<file path="config.mk">
export PLATFORM = asap7
export DESIGN_NAME = stair_counter
export DESIGN_NICKNAME = d
export VERILOG_FILES = /design/src/rtl/stair_counter_pkg.sv /design/src/rtl/stair_rep_cnt.sv /design/src/rtl/stair_counter.sv
export SDC_FILE = /design/constraint.sdc
export NUM_CORES = 1
export LEC_CHECK = 0
export BUFFER_PORTS_ARGS = -buffer_cell BUFx4_ASAP7_75t_R
export CAP_MARGIN = 20
export CORE_MARGIN = 1.2
export CORE_UTILIZATION = 32
export CORNER = TC
export DETAILED_ROUTE_END_ITERATION = 16
export PLACE_DENSITY = 0.58
export SLEW_MARGIN = 20
export SYNTH_ARGS = -nofsm -noshare
export SYNTH_HDL_FRONTEND = slang
export SYNTH_SLANG_ARGS = --single-unit
export TNS_END_PERCENT = 5
</file>
<file path="constraint.sdc">
# times in ps, capacitances in fF
create_clock -name clk -period 500 [get_ports clk]
set_clock_uncertainty 15 [all_clocks]
set_input_delay 50 -clock clk [delete_from_list [all_inputs] [get_ports clk]]
set_output_delay 50 -clock clk [all_outputs]
set_load 2 [all_outputs]
</file>
<file path="src/rtl/stair_counter_pkg.sv">
// Shared constants and helpers for the staircase counter.
package stair_counter_pkg;

  localparam int STAIR_WIDTH_DEF = 3;

  function automatic int stair_max(input int width);
    return (1 << width) - 1;
  endfunction

  // Cycles for one full staircase 1..max_val, each value held for itself.
  function automatic int stair_period(input int max_val);
    return max_val * (max_val + 1) / 2;
  endfunction

endpackage

</file>
<file path="src/rtl/stair_rep_cnt.sv">
// Repeat counter: counts cycles spent at the current staircase value (1-based).
module stair_rep_cnt
  import stair_counter_pkg::*;
#(
  parameter int WIDTH = STAIR_WIDTH_DEF
) (
  input  logic             clk,
  input  logic             rst,
  input  logic [WIDTH-1:0] limit,
  output logic [WIDTH-1:0] rep,
  output logic             done
);

  localparam logic [WIDTH-1:0] ONE = WIDTH'(1);

  assign done = (rep == limit);

  // rep >= limit also covers rep > limit and limit == 0, which recover to 1.
  always_ff @(posedge clk or posedge rst) begin
    if (rst)
      rep <= ONE;
    else if (rep >= limit)
      rep <= ONE;
    else
      rep <= rep + ONE;
  end

endmodule

</file>
<file path="src/rtl/stair_counter.sv">
// Free-running staircase counter: value v is held v cycles, wraps MAX_VAL -> 1.
// Optional registered wrap pulse when STAIR_COUNTER_WRAP_FLAG_EN is defined.
module stair_counter
  import stair_counter_pkg::*;
#(
  parameter int WIDTH   = STAIR_WIDTH_DEF,
  parameter int MAX_VAL = stair_max(WIDTH)
) (
  input  logic             clk,
  input  logic             rst,
`ifdef STAIR_COUNTER_WRAP_FLAG_EN
  output logic             wrap,
`endif
  output logic [WIDTH-1:0] count
);

  localparam logic [WIDTH-1:0] MAX_L = WIDTH'(MAX_VAL);
  localparam logic [WIDTH-1:0] ONE   = WIDTH'(1);

  logic [WIDTH-1:0] rep;
  logic [WIDTH-1:0] count_nxt;
  logic             done;
  logic             illegal;
  logic             at_top;

  stair_rep_cnt #(.WIDTH(WIDTH)) u_rep (
    .clk   (clk),
    .rst   (rst),
    .limit (count),
    .rep   (rep),
    .done  (done)
  );

  assign illegal = (count == '0) || (rep > count);
  // Values above MAX_VAL are clamped back to 1 the same way a normal wrap is.
  assign at_top  = (count >= MAX_L);

  always_comb begin
    count_nxt = count;
    if (illegal)
      count_nxt = ONE;
    else if (done)
      count_nxt = at_top ? ONE : count + ONE;
  end

  always_ff @(posedge clk or posedge rst) begin
    if (rst)
      count <= ONE;
    else
      count <= count_nxt;
  end

`ifdef STAIR_COUNTER_WRAP_FLAG_EN
  always_ff @(posedge clk or posedge rst) begin
    if (rst)
      wrap <= 1'b0;
    else
      wrap <= done && (count == MAX_L);
  end
`else
`endif

endmodule

</file>
<file path="asap7_excerpts/config.mk">
# Excerpt of asap7/config.mk
# The design's config.mk overrides what is set with ?=.
export DONT_USE_CELLS          = *x1p*_ASAP7* *xp*_ASAP7*
export DONT_USE_CELLS          += SDF* ICG*
export PLACE_DENSITY ?= 0.60
export MIN_ROUTING_LAYER       ?= M2
export MIN_CLK_ROUTING_LAYER   ?= M4
export MAX_ROUTING_LAYER       ?= M7
</file>
<file path="asap7_excerpts/tech.lef">
# Excerpt of asap7/lef/asap7_tech_1x_201209.lef
LAYER M2
  TYPE ROUTING ;
  DIRECTION HORIZONTAL ;
  WIDTH 0.018 ;
  PITCH 0.045 0.036 ;
END M2
LAYER M3
  TYPE ROUTING ;
  DIRECTION VERTICAL ;
  PITCH 0.036 ;
  WIDTH 0.018 ;
END M3
LAYER M4
  TYPE ROUTING ;
  DIRECTION HORIZONTAL ;
  PITCH 0.048 ;
  WIDTH 0.024 ;
END M4
LAYER M5
  TYPE ROUTING ;
  DIRECTION VERTICAL ;
  PITCH 0.048 ;
  WIDTH 0.024 ;
END M5
LAYER M6
  TYPE ROUTING ;
  DIRECTION HORIZONTAL ;
  PITCH 0.064 ;
  WIDTH 0.032 ;
END M6
LAYER M7
  TYPE ROUTING ;
  DIRECTION VERTICAL ;
  PITCH 0.064 ;
  WIDTH 0.032 ;
  TYPE ROUTING ;
  DIRECTION VERTICAL ;
END M7
# Excerpt of asap7/lef/asap7sc7p5t_28_R_1x_220121a.lef
SITE asap7sc7p5t
  CLASS CORE ;
  SIZE 0.054 BY 0.270 ;
END asap7sc7p5t
</file>
<file path="asap7_excerpts/setRC.tcl">
# Excerpt of asap7/setRC.tcl
# Resistance in kohm and capacitance in fF, per um of wire. Final timing uses extracted values instead.
set_layer_rc -layer M2 -resistance 4.62311E-02 -capacitance 1.84542E-01
set_layer_rc -layer M3 -resistance 3.63251E-02 -capacitance 1.53955E-01
set_layer_rc -layer M4 -resistance 2.03083E-02 -capacitance 1.89434E-01
set_layer_rc -layer M5 -resistance 1.93005E-02 -capacitance 1.71593E-01
set_layer_rc -layer M6 -resistance 1.18619E-02 -capacitance 1.76146E-01
set_layer_rc -layer M7 -resistance 1.25311E-02 -capacitance 1.47030E-01
set_wire_rc -signal -resistance 3.23151E-02 -capacitance 1.73323E-01
set_wire_rc -clock -resistance 5.13971E-02 -capacitance 1.44549E-01
</file>
<file path="asap7_excerpts/cells.lib">
/* Excerpt of the cell library that the flow read, with its values unchanged. It holds, for a
   selection of cell families, the type with the most instances after synthesis of run 1. Some cells
   of the worst setup path after synthesis of run 1 are included. Some of that path's arcs have
   their delay table, with only the index points near the path's slews and loads. Of an arc's
   conditions, only those that set its delay on the path are kept. All files have the units and
   conditions of the first. Everything else is left out. */
/* asap7/lib/NLDM/asap7sc7p5t_AO_RVT_TT_nldm_211120.lib.gz */
library (asap7sc7p5t_AO_RVT_TT_nldm_211120) {
  delay_model : table_lookup;
  capacitive_load_unit (1,ff);
  leakage_power_unit : "1pW";
  time_unit : "1ps";
  voltage_unit : "1V";
  input_threshold_pct_fall : 50;
  input_threshold_pct_rise : 50;
  nom_temperature : 25;
  nom_voltage : 0.7;
  output_threshold_pct_fall : 50;
  output_threshold_pct_rise : 50;
  slew_lower_threshold_pct_fall : 10;
  slew_lower_threshold_pct_rise : 10;
  slew_upper_threshold_pct_fall : 90;
  slew_upper_threshold_pct_rise : 90;
  operating_conditions (PVT_0P7V_25C) {
    process : 1;
    temperature : 25;
    voltage : 0.7;
  }
  lu_table_template (delay_template_7x7_x1) {
    variable_1 : input_net_transition;
    variable_2 : total_output_net_capacitance;
  }
  cell (AO21x1_ASAP7_75t_R) {
    area : 0.08748;
    leakage_power () {
      value : 121.333;
    }
    pin (Y) {
      direction : output;
      function : "(A1 * A2) + (B)";
      timing () {
        related_pin : "B";
        timing_sense : positive_unate;
        timing_type : combinational;
        when : "(!A1 * A2)";
        cell_fall (delay_template_7x7_x1) {
          index_1 ("5, 10");
          index_2 ("0.72, 1.44");
          values ( \
            "20.81, 23.8612", \
            "22.0584, 25.1099" \
          );
        }
      }
    }
    pin (A1) {
      direction : input;
      capacitance : 0.556025;
    }
    pin (A2) {
      direction : input;
      capacitance : 0.57002;
    }
    pin (B) {
      direction : input;
      capacitance : 0.570737;
    }
  }
  cell (AOI21x1_ASAP7_75t_R) {
    area : 0.11664;
    pin (Y) {
      direction : output;
      function : "(!A1 * !B) + (!A2 * !B)";
      timing () {
        related_pin : "A2";
        timing_sense : negative_unate;
        timing_type : combinational;
        cell_rise (delay_template_7x7_x1) {
          index_1 ("5, 10, 20, 40");
          index_2 ("0.36, 0.72, 1.44");
          values ( \
            "8.81627, 10.2534, 13.0825", \
            "10.205, 11.6247, 14.4887", \
            "12.4691, 14.1163, 17.1697", \
            "15.6743, 17.6764, 21.3561" \
          );
        }
      }
    }
    pin (A1) {
      direction : input;
      capacitance : 1.11252;
    }
    pin (A2) {
      direction : input;
      capacitance : 0.963289;
    }
    pin (B) {
      direction : input;
      capacitance : 1.13437;
    }
  }
}
/* asap7/lib/NLDM/asap7sc7p5t_INVBUF_RVT_TT_nldm_220122.lib.gz */
library (asap7sc7p5t_INVBUF_RVT_TT_nldm_211120) {
  cell (INVx1_ASAP7_75t_R) {
    area : 0.04374;
    leakage_power () {
      value : 51.1588;
    }
    pin (Y) {
      direction : output;
      function : "!A";
    }
    pin (A) {
      direction : input;
      capacitance : 0.619928;
    }
  }
}
/* asap7/lib/NLDM/asap7sc7p5t_SEQ_RVT_TT_nldm_220123.lib */
library (asap7sc7p5t_SEQ_RVT_TT_nldm_220123) {
  lu_table_template (delay_template_7x7) {
    variable_1 : input_net_transition;
    variable_2 : total_output_net_capacitance;
  }
  cell (DFFASRHQNx1_ASAP7_75t_R) {
    area : 0.37908;
    leakage_power () {
      value : 288.555;
    }
    pin (QN) {
      direction : output;
      function : "IQN";
      timing () {
        related_pin : "CLK";
        timing_sense : non_unate;
        timing_type : rising_edge;
        cell_rise (delay_template_7x7) {
          index_1 ("5, 10");
          index_2 ("5.76, 11.52");
          values ( \
            "79.1087, 103.387", \
            "80.8384, 105.117" \
          );
        }
      }
    }
    pin (CLK) {
      direction : input;
      capacitance : 0.462899;
    }
    pin (D) {
      direction : input;
      capacitance : 0.561679;
    }
    pin (RESETN) {
      direction : input;
      capacitance : 0.73979;
    }
    pin (SETN) {
      direction : input;
      capacitance : 1.07945;
    }
    ff (IQN,IQNN) {
      clear : "!SETN";
      clocked_on : "CLK";
      next_state : "!D";
      preset : "!RESETN";
    }
  }
}
/* asap7/lib/NLDM/asap7sc7p5t_SIMPLE_RVT_TT_nldm_211120.lib.gz */
library (asap7sc7p5t_SIMPLE_RVT_TT_nldm_211120) {
  lu_table_template (delay_template_7x7_x1) {
    variable_1 : input_net_transition;
    variable_2 : total_output_net_capacitance;
  }
  cell (AND4x1_ASAP7_75t_R) {
    area : 0.10206;
    pin (Y) {
      direction : output;
      function : "(A * B * C * D)";
      timing () {
        related_pin : "D";
        timing_sense : positive_unate;
        timing_type : combinational;
        cell_fall (delay_template_7x7_x1) {
          index_1 ("5, 10");
          index_2 ("0.72, 1.44");
          values ( \
            "15.9667, 18.724", \
            "17.7459, 20.509" \
          );
        }
      }
    }
    pin (A) {
      direction : input;
      capacitance : 0.59462;
    }
    pin (B) {
      direction : input;
      capacitance : 0.552521;
    }
    pin (C) {
      direction : input;
      capacitance : 0.549304;
    }
    pin (D) {
      direction : input;
      capacitance : 0.567779;
    }
  }
  cell (XNOR2x2_ASAP7_75t_R) {
    area : 0.16038;
    pin (Y) {
      direction : output;
      function : "(A * B) + (!A * !B)";
      timing () {
        related_pin : "B";
        timing_sense : negative_unate;
        timing_type : combinational;
        when : "!A";
        cell_fall (delay_template_7x7_x1) {
          index_1 ("40, 80, 160");
          index_2 ("1.44, 2.88, 5.76");
          values ( \
            "42.1618, 45.8018, 51.7357", \
            "47.7911, 51.4048, 57.3205", \
            "55.7011, 59.3283, 65.2642" \
          );
        }
      }
    }
    pin (A) {
      direction : input;
      capacitance : 0.972655;
    }
    pin (B) {
      direction : input;
      capacitance : 0.940348;
    }
  }
}
</file>
# The excerpt's cells in the synthesized netlist of run 1
[synth_cells_by_type]
columns = ["cell", "count", "total_area_um2"]
rows = [
  ["DFFASRHQNx1", 6, 2.274],
  ["AO21x1", 5, 0.437],
  ["INVx1", 4, 0.175],
  ["AOI21x1", 2, 0.233],
  ["XNOR2x2", 1, 0.160],
  ["AND4x1", 1, 0.102],
  ["other types (15)", 22, 2.318],
  ["all cells", 41, 5.701],
]

# Cell delays on the worst setup path before layout of run 1
# Ideal clock, no wire load.
[synth_launch]
path_type = "register to register"
launch_clk_at_ps = 0.0
[synth_path_arcs]
columns = ["cell", "pins", "edges", "input_slew_ps", "load_fF", "arc_delay_ps", "out_arrival_ps"]
rows = [
  ["DFFASRHQNx1", "CLK->QN", "rise->rise", 0.0, 6.11, 78.8, 78.8],
  ["XNOR2x2", "B->Y", "rise->fall", 66.1, 0.55, 43.6, 122.4],
  ["AND4x1", "D->Y", "fall->fall", 9.9, 0.57, 17.1, 139.6],
  ["AO21x1", "B->Y", "fall->fall", 8.5, 0.96, 22.7, 162.3],
  ["AOI21x1", "A2->Y", "fall->rise", 12.3, 0.56, 11.6, 173.8],
]
[synth_path_end]
arrival_ps = 173.8
required_ps = 462.1
slack_ps = 288.3

==> flow_summary_export.csv, run 1 <==
group,metric,value,unit
status,status,"complete, no violations",
cells_and_area,drive_above_1_share,38.5,%
worst_setup_path,crit_buf_inv,2,
yosys,postSynth.asyncResetShare,100,%
cells_and_area,syn2layout_area_growth,28.9,%
cts,cts_tree,"built",
drt,dr.first_iter.drc_count,10,
cells_and_area,finalNetCount,56,
pwr,p_per_area,3220,mW/mm2
timing,tns,0,ps
pwr,total_leakage_power,7.07,nW
worst_setup_path,crit_arrival,174,ps
timing,grt_setup_unrepaired,"false",
cts,cts_inserted_buffers,3,
cts,h-tree-depth,1,
yosys,ys_seq_area_share,39.9,%
timing,hold_viol_final,0,
yosys,yosys_warnings,1,
placed_design,routabilityCongestion,0.452,
yosys,yosys.area.top_type,"DFFASRHQNx1",
grt,grt_pass1_wl,172,um
worst_setup_path,cp-start-kind,"flop",
drt,wl_per_cell,1.23,um
floorplan,rows,15,
yosys,avgSynthCellArea,0.139,um2
cts,clk_pin_slew,14,ps
grt,track_usage,3.21,%
cells_and_area,final_cell_area,7.35,um2
floorplan,initial_core_util,33.9,%
pwr,ir_drop,0.000849,V
drt,route.m3.wl,48,um
drt,ant_nets,0,
drt,m2_length,42,um
worst_setup_path,worstSetupPathType,"reg -> out",
timing,period_share,47.9,%
timing,finalSetupViolations,0,
cells_and_area,fillerInstances,107,
timing,relSlewSlack,76.8,%
timing,hold-worst-slack,15.6,ps
grt,grt_max_degree,9,
drt,first_pass_iters,2,
yosys,ys_ff_latch,6,
drt,drc,0,
placed_design,port_buffers,4,
drt,via_per_inst,5.16,
flow_run,max_cap_viol_count,0,
yosys,syn_inst,41,
drt,wl_m4,10,um
floorplan,core,16.8,um2
cells_and_area,stdcell_count,82,
floorplan,fp.dieH,6.62,um
cts,cts_root_buffer,"BUFx2",
grt,grt_overflow,0,
cells_and_area,diodes,0,
drt,totalWireLength,101,um
worst_setup_path,endpoint_kind,"output pin",
timing,slew_violations,0,
floorplan,die_w,6.62,um
placed_design,placed_cells,79,
cts,cts_buffer_depth,2,
yosys,synth_cell_types,21,
cells_and_area,postLayoutCoreUtil,43.6,%
yosys,syn_area,5.70,um2
worst_setup_path,crit_path_top_delay_cell,"DFFASRHQNx1",
grt,grt_pass1_vias,390,
cts,cts_resized,0,
floorplan,die-area,43.8,um2
worst_setup_path,crit_fanout,8,
timing,worst_slew_pin_slew,74.1,ps
worst_setup_path,path_cells,"INVx6, BUFx4",
yosys,synth_top_cell_area_share,39.9,%
placed_design,placed_cell_area,7.13,um2
floorplan,pin_count,5,
cts,cts_sinks,6,
placed_design,dp_hpwl,75,um
worst_setup_path,path_delay_family,"flip-flops",
worst_setup_path,required,435,ps
min_path,hold_path_class,"in -> async",
cts,clk_latency,37,ps
yosys,synth.area.top_cells,"DFFASRHQNx1, AO21x1, OA21x2",
drt,vias,423,
cts,cts_hold_buf,0,
worst_setup_path,critPathMaxStageDelay,86,ps
cts,cts_setup_buffers,0,
timing,fmax,4180,MHz
timing,min_period,239,ps
yosys,yosys_most_used_dff,"DFFASRHQNx1",
logic make-up after synthesis:
logic type / Yosys count / share of synthesized area (%)
AO/OA/AOI/OAI: 14 / 27.4
XOR/XNOR: 2 / 5.63
adder cells (fa/ha/maj): 1 / 2.30
buffers and inverters: 8 / 8.44
flip-flops: 6 / 39.9
other: 1 / 0.767
AND/OR/NAND/NOR: 9 / 15.6
worst paths after layout:
path | from | to | slack (ps) | cells after the start
min in group clk | count[1]$_DFFE_PP0P_ | count[1]$_DFFE_PP0P_ | 56 | 1
hold / removal | rst | u_rep.rep[2]$_DFF_PP0_ | 16 | 2
max in group asynchronous | rst | u_rep.rep[0]$_DFF_PP1_ | 418 | 2
hold reg to reg | count[1]$_DFFE_PP0P_ | count[1]$_DFFE_PP0P_ | 56 | 1
setup reg to reg | count[2]$_DFFE_PP0P_ | count[0]$_DFFE_PP1P_ | 283 | 4
setup / recovery | count[2]$_DFFE_PP0P_ | count[2] | 261 | 2
final cells by class:
cell class                 instances  area, um2  share of cell area [%]
inverter                           7      0.408                    5.56
sequential                         6       2.27                    31.0
tie                                6      0.262                    3.57
tap                               30      0.875                    11.9
clock buffer                       3      0.219                    2.98
multi-input combinational         26       2.90                    39.5
timing repair buffer               4      0.408                    5.56
worst reg2reg max path: stages, from the launching register on:
cell and delay, ps:
DFFASRHQNx1 86, XNOR2x2 46, AND4x1 17, AO21x1 23, AOI21x1 12
per-stage QoR:
step | power (W) | setup slack, ps
4_1_cts | 0.0000237 | 260
3_3_place_gp | 0.0000124 | 277
6_report | 0.0000237 | 261
3_5_place_dp | 0.0000124 | 276
5_1_grt | 0.0000246 | 253
2_1_floorplan | 0.0000121 | 288
synthesized netlist by cell type, types with 2 or more instances:
| library cell | instances |
|---|---|
| INVx2 | 2 |
| OR3x1 | 3 |
| AOI21x1 | 2 |
| AO21x1 | 5 |
| INVx1 | 4 |
| DFFASRHQNx1 | 6 |
| NOR2x1 | 2 |
| OA21x2 | 3 |
| AO32x1 | 2 |
flip-flops by register name, summed over array words and instances, names as in the netlist:
signal     cells
count          3
u_rep.rep      3
power breakdown:
part | switching [W] | internal [W] | total [W] | leakage (nW)
sequential | 0 | 0.0000113 | 0.0000113 | 1.16
clock | 0.00000541 | 0.00000609 | 0.0000115 | 0.205
combinational | 0.000000632 | 0.000000200 | 0.000000837 | 5.70
total | 0.00000604 | 0.0000176 | 0.0000237 | 7.07
cell usage in the layout (no fill, tap or decap):
cell type    n
DFFASRHQNx1  6
TIEHIx1      6
AO21x1       5
INVx1        4
BUFx4        4
OA21x2       3
OR3x1        3
BUFx2        3
INVx2        2
NOR2x1       2
AO32x1       2
AOI21x1      2
INVx6        1
XNOR2x2      1
AND4x1       1
AND4x2       1
AND2x4       1
MAJx2        1
XOR2x2       1
OA211x2      1
NAND2x1      1
OA221x2      1
layer usage:
metal	part of all wire, %	global-route usage (%)
M3	48	5.93
M4	9.9	1.67
M2	42	6.92
M5	0	1.21
M6	0	0
M7	0	0
Power figures use the tool's default switching activity.
==> run 2: changes to the inputs <==
--- a/config.mk
+++ b/config.mk
@@ -11,7 +11,7 @@
 export CORE_UTILIZATION = 32
 export CORNER = TC
 export DETAILED_ROUTE_END_ITERATION = 16
-export PLACE_DENSITY = 0.58
+export PLACE_DENSITY = 0.6
 export SLEW_MARGIN = 20
 export SYNTH_ARGS = -nofsm -noshare
 export SYNTH_HDL_FRONTEND = slang
==> constraint.sdc (replaced) <==
# times in ps, capacitances in fF
create_clock -name clk -period 205 [get_ports clk]
set_clock_uncertainty 15 [all_clocks]
set_input_delay 20.5 -clock clk [delete_from_list [all_inputs] [get_ports clk]]
set_output_delay 20.5 -clock clk [all_outputs]
set_load 2 [all_outputs]
==> flow_summary_export.csv, run 2 (same netlist as run 1, synthesis figures left out) <==
group,metric,value,unit
cts,h-tree-depth,1,
drt,drc,0,
cells_and_area,fillerInstances,95,
grt,grt_pass1_vias,454,
grt,grt_max_degree,7,
floorplan,die_w,6.62,um
placed_design,routabilityCongestion,0.450,
drt,wl_per_cell,1.21,um
timing,hold-worst-slack,3.75,ps
pwr,ir_drop,0.00151,V
timing,fmax,4830,MHz
grt,track_usage,3.77,%
cells_and_area,syn2layout_area_growth,53.2,%
cells_and_area,largest_registers,"count x3, u_rep.rep x3",
pwr,total_leakage_power,10.6,nW
timing,fin_ws,-1.93,ps
timing,tns,-3.72,ps
grt,grt_overflow,0,
timing,hold_viol_final,0,
worst_setup_path,crit_fanout,6,
cells_and_area,stdcell_count,94,
timing,min_period,207,ps
floorplan,core,16.8,um2
worst_setup_path,worstSetupPathType,"reg -> reg",
pwr,finalPower,0.0000574,W
floorplan,initial_core_util,33.9,%
timing,slew_violations,0,
drt,first_pass_iters,2,
cts,cts_root_buffer,"BUFx2",
worst_setup_path,path_cells,"BUFx3, AO21x2, OA21x2, AO21x1",
placed_design,dp_hpwl,87.2,um
timing,worst_slew_pin_slew,59.8,ps
pwr,p_per_area,6580,mW/mm2
placed_design,placed_cells,88,
drt,via_per_inst,5.09,
worst_setup_path,endpoint_kind,"flop",
drt,totalWireLength,114,um
cts,cts_tree,"built",
cells_and_area,drive_above_1_share,51.6,%
worst_setup_path,required,222,ps
floorplan,pin_count,5,
drt,vias,478,
worst_setup_path,cp-start-kind,"flop",
status,status,"finished with violations",
placed_design,port_buffers,4,
worst_setup_path,critPathMaxStageDelay,78,ps
status,violations,"setup timing",
timing,grt_setup_unrepaired,"true",
cts,cts_sinks,6,
grt,grt_pass1_wl,190,um
timing,relSlewSlack,81.3,%
worst_setup_path,crit_arrival,224,ps
cts,cts_inserted_buffers,3,
floorplan,die-area,43.8,um2
floorplan,fp.dieH,6.62,um
cts,clk_pin_slew,13,ps
drt,ant_nets,0,
floorplan,rows,15,
timing,period_share,101,%
min_path,hold_path_class,"in -> async",
cts,cts_buffer_depth,2,
cts,clk_latency,36,ps
drt,dr.first_iter.drc_count,5,
flow_run,max_cap_viol_count,0,
timing,finalSetupViolations,3,
cells_and_area,diodes,0,
cells_and_area,finalNetCount,68,
cells_and_area,final_cell_mix,"DFFASRHQNx1, TIEHIx1, BUFx6f, BUFx3",
worst_setup_path,crit_path_top_delay_cell,"DFFASRHQNx1",
run 2: final timing paths:
path,startpoint,to,slack [ps],depth (start not counted)
max in group asynchronous,rst,u_rep.rep[0]$_DFF_PP1_,134,3
min in group clk,u_rep.rep[1]$_DFF_PP0_,count[0]$_DFFE_PP1P_,62,2
min reg2reg,u_rep.rep[1]$_DFF_PP0_,count[0]$_DFFE_PP1P_,62,2
max,u_rep.rep[2]$_DFF_PP0_,count[2]$_DFFE_PP0P_,-2,4
max reg2reg,u_rep.rep[2]$_DFF_PP0_,count[2]$_DFFE_PP0P_,-2,4
min,rst,count[2]$_DFFE_PP0P_,4,3
run 2: report_power, final:
part | total (W) | switching (W) | leakage [nW] | internal (W)
logic | 0.00000236 | 0.00000162 | 9.25 | 0.000000728
clock network | 0.0000275 | 0.0000126 | 0.205 | 0.0000148
registers | 0.0000276 | 0 | 1.16 | 0.0000276
run 2: repair_timing:
item | in CTS | in global routing
setup buffers | 2 | 0
pin swaps | 1 | 0
resized for setup | 5 | 1
hold buffers | 1 | 0
hold endpoints to repair | 6 | 0
endpoints found under the setup margin | 4 | 4
run 2: critical path, delay by kind of cell, from the launching register on:
family | cells | cell delay, ps
DFF | 1 | 78
buffers and inverters | 1 | 32
AOI/OAI and AO/OA | 3 | 77
run 2: routing by layer:
metal / vias up / wire length (um) / GRT usage [%] / share of wire [%]
M7: - / 0 / 0 / 0
M1: 183 / - / - / -
M4: 7 / 8 / 1.47 / 7.0
M5: 0 / 5 / 2.62 / 4.4
M6: 0 / 0 / 0 / 0
M2: 257 / 46 / 7.45 / 40
M3: 31 / 54 / 7.06 / 47
run 2: per-stage QoR:
stage	util, %	setup WS [ps]	area (um2)
5_1_grt	51.9	-7.39	8.73
2_1_floorplan	-	-6.74	5.92
6_report	51.9	-1.93	8.73
4_1_cts	51.7	-1.35	8.70
3_5_place_dp	48.1	-3.07	8.09
3_3_place_gp	48.1	-1.85	8.09
run 2: final cells by class:
type                       instances  area, um2  area share [%]
tie                                6      0.262            3.01
sequential                         6       2.27            26.0
timing repair buffer              16       1.78            20.4
multi-input combinational         26       2.92            33.4
tap                               30      0.875            10.0
clock buffer                       3      0.219            2.50
inverter                           7      0.408            4.67
==> run 3: changes to the inputs <==
--- a/config.mk
+++ b/config.mk
@@ -12,6 +12,7 @@
 export CORNER = TC
 export DETAILED_ROUTE_END_ITERATION = 16
 export PLACE_DENSITY = 0.6
+export REMOVE_ABC_BUFFERS = 1
 export SLEW_MARGIN = 20
 export SYNTH_ARGS = -nofsm -noshare
 export SYNTH_HDL_FRONTEND = slang
==> flow_summary_export.csv, run 3 (same netlist as run 1, synthesis figures left out) <==
group,metric,value,unit
worst_setup_path,endpoint_kind,"flop",
cts,h-tree-depth,1,
timing,finalSetupViolations,0,
flow_run,max_cap_viol_count,0,
timing,hold-worst-slack,4.47,ps
grt,grt_pass1_wl,200,um
pwr,total_leakage_power,10.6,nW
worst_setup_path,crit_fanout,3,
timing,min_period,202,ps
cts,cts_inserted_buffers,3,
worst_setup_path,required,208,ps
cells_and_area,syn2layout_area_growth,53.4,%
floorplan,die-area,43.8,um2
drt,vias,465,
pwr,p_per_area,6600,mW/mm2
pwr,ir_drop,0.00157,V
drt,totalWireLength,117,um
placed_design,routabilityCongestion,0.466,
timing,fmax,4940,MHz
cells_and_area,finalNetCount,69,
drt,via_per_inst,4.89,
grt,grt_max_degree,8,
floorplan,core,16.8,um2
drt,ant_nets,0,
worst_setup_path,worstSetupPathType,"reg -> reg",
timing,period_share,98.7,%
timing,grt_setup_unrepaired,"true",
grt,grt_overflow,0,
placed_design,dp_hpwl,83.5,um
floorplan,die_w,6.62,um
cts,cts_sinks,6,
floorplan,pin_count,5,
placed_design,placed_cell_area,8.03,um2
timing,fin_ws,2.67,ps
worst_setup_path,crit_arrival,205,ps
drt,first_pass_iters,2,
cells_and_area,largest_registers,"count x3, u_rep.rep x3",
cells_and_area,final_cell_area,8.75,um2
cts,cts_buffer_depth,2,
timing,hold_viol_final,0,
cells_and_area,diodes,0,
min_path,hold_path_class,"in -> async",
grt,track_usage,3.78,%
cells_and_area,drive_above_1_share,50.8,%
cells_and_area,layout_commonest_cell,"BUFx3",
status,status,"complete, no violations",
cts,cts_tree,"built",
placed_design,place_ws,-5.68,ps
drt,dr.first_iter.drc_count,12,
pwr,finalPower,0.0000577,W
placed_design,port_buffers,4,
drt,wl_per_cell,1.23,um
cts,cts_root_buffer,"BUFx2",
timing,worst_slew_pin_slew,60.9,ps
worst_setup_path,cp-start-kind,"flop",
placed_design,placed_cells,88,
drt,drc,0,
cells_and_area,final_cell_mix,"BUFx3, DFFASRHQNx1, TIEHIx1",
timing,relSlewSlack,81.0,%
timing,slew_violations,0,
grt,grt_pass1_vias,440,
floorplan,initial_core_util,33.9,%
floorplan,fp.dieH,6.62,um
floorplan,rows,15,
cts,clk_latency,36,ps
cts,clk_pin_slew,13,ps
cells_and_area,stdcell_count,95,
[run 3: cell types whose count changed in the layout (fill, tap and decap cells not counted), sizes merged]
| cell | change |
|---|---|
| BUF | +1 |
[run 3: area by class of cell]
class                           instances  area, um2
Inverter                                7      0.408
Fill cell                              94       8.09
Tie cell                                6      0.262
Clock buffer                            3      0.219
Tap cell                               30      0.875
Timing Repair Buffer                   17       1.81
Multi-Input combinational cell         26       2.90
Sequential cell                         6       2.27
[run 3: power breakdown]
group | internal (W) | leakage [nW] | switching (W)
combinational | 0.000000728 | 9.23 | 0.00000165
clock | 0.0000148 | 0.205 | 0.0000129
sequential | 0.0000276 | 1.16 | 0
[run 3: stage by stage]
step	setup TNS [ps]	util [%]
after floorplan	-13.3	-
after global placement	-3.32	47.7
after detailed placement	-5.68	47.7
after CTS	-7.25	51.4
after global routing	-4.26	51.9
final	0	51.9
[run 3: layer usage]
metal | wire length, um | vias up | share of wire, % | track usage [%]
M2 | 51 | 258 | 44 | 7.91
M5 | 3 | 0 | 2.6 | 1.92
M3 | 57 | 14 | 49 | 6.98
M1 | - | 185 | - | -
M7 | 0 | - | 0 | 0
M6 | 0 | 0 | 0 | 0
M4 | 5 | 8 | 4.3 | 1.76
[run 3: repair_timing]
| item | in CTS | in global routing |
|---|---|---|
| endpoints found under the setup margin | 2 | 4 |
| setup buffers | 2 | 1 |
| gates cloned | 0 | 0 |
| endpoints found under the hold margin | 6 | 0 |
| pin swaps | 2 | 2 |
| hold buffers | 1 | 0 |
| gates resized for setup | 5 | 0 |
[run 3: worst max-delay path: stages, from the launching register on]
cell         delay (ps)
DFFASRHQNx1          54
BUFx3                25
XNOR2x2              37
AND4x1               18
AO21x1               23
AOI21x1              12
[run 3: path summary, 6_finish.rpt]
kind / start / end / slack (ps) / depth (start not counted)
max: count[2]$_DFFE_PP0P_ / count[0]$_DFFE_PP1P_ / 3 / 5
min: rst / count[2]$_DFFE_PP0P_ / 4 / 3
max reg2reg: count[2]$_DFFE_PP0P_ / count[0]$_DFFE_PP1P_ / 3 / 5
min reg2reg: u_rep.rep[1]$_DFF_PP0_ / count[0]$_DFFE_PP1P_ / 58 / 2
max in group asynchronous: rst / u_rep.rep[0]$_DFF_PP1_ / 134 / 3
min in group clk: u_rep.rep[1]$_DFF_PP0_ / count[0]$_DFFE_PP1P_ / 58 / 2
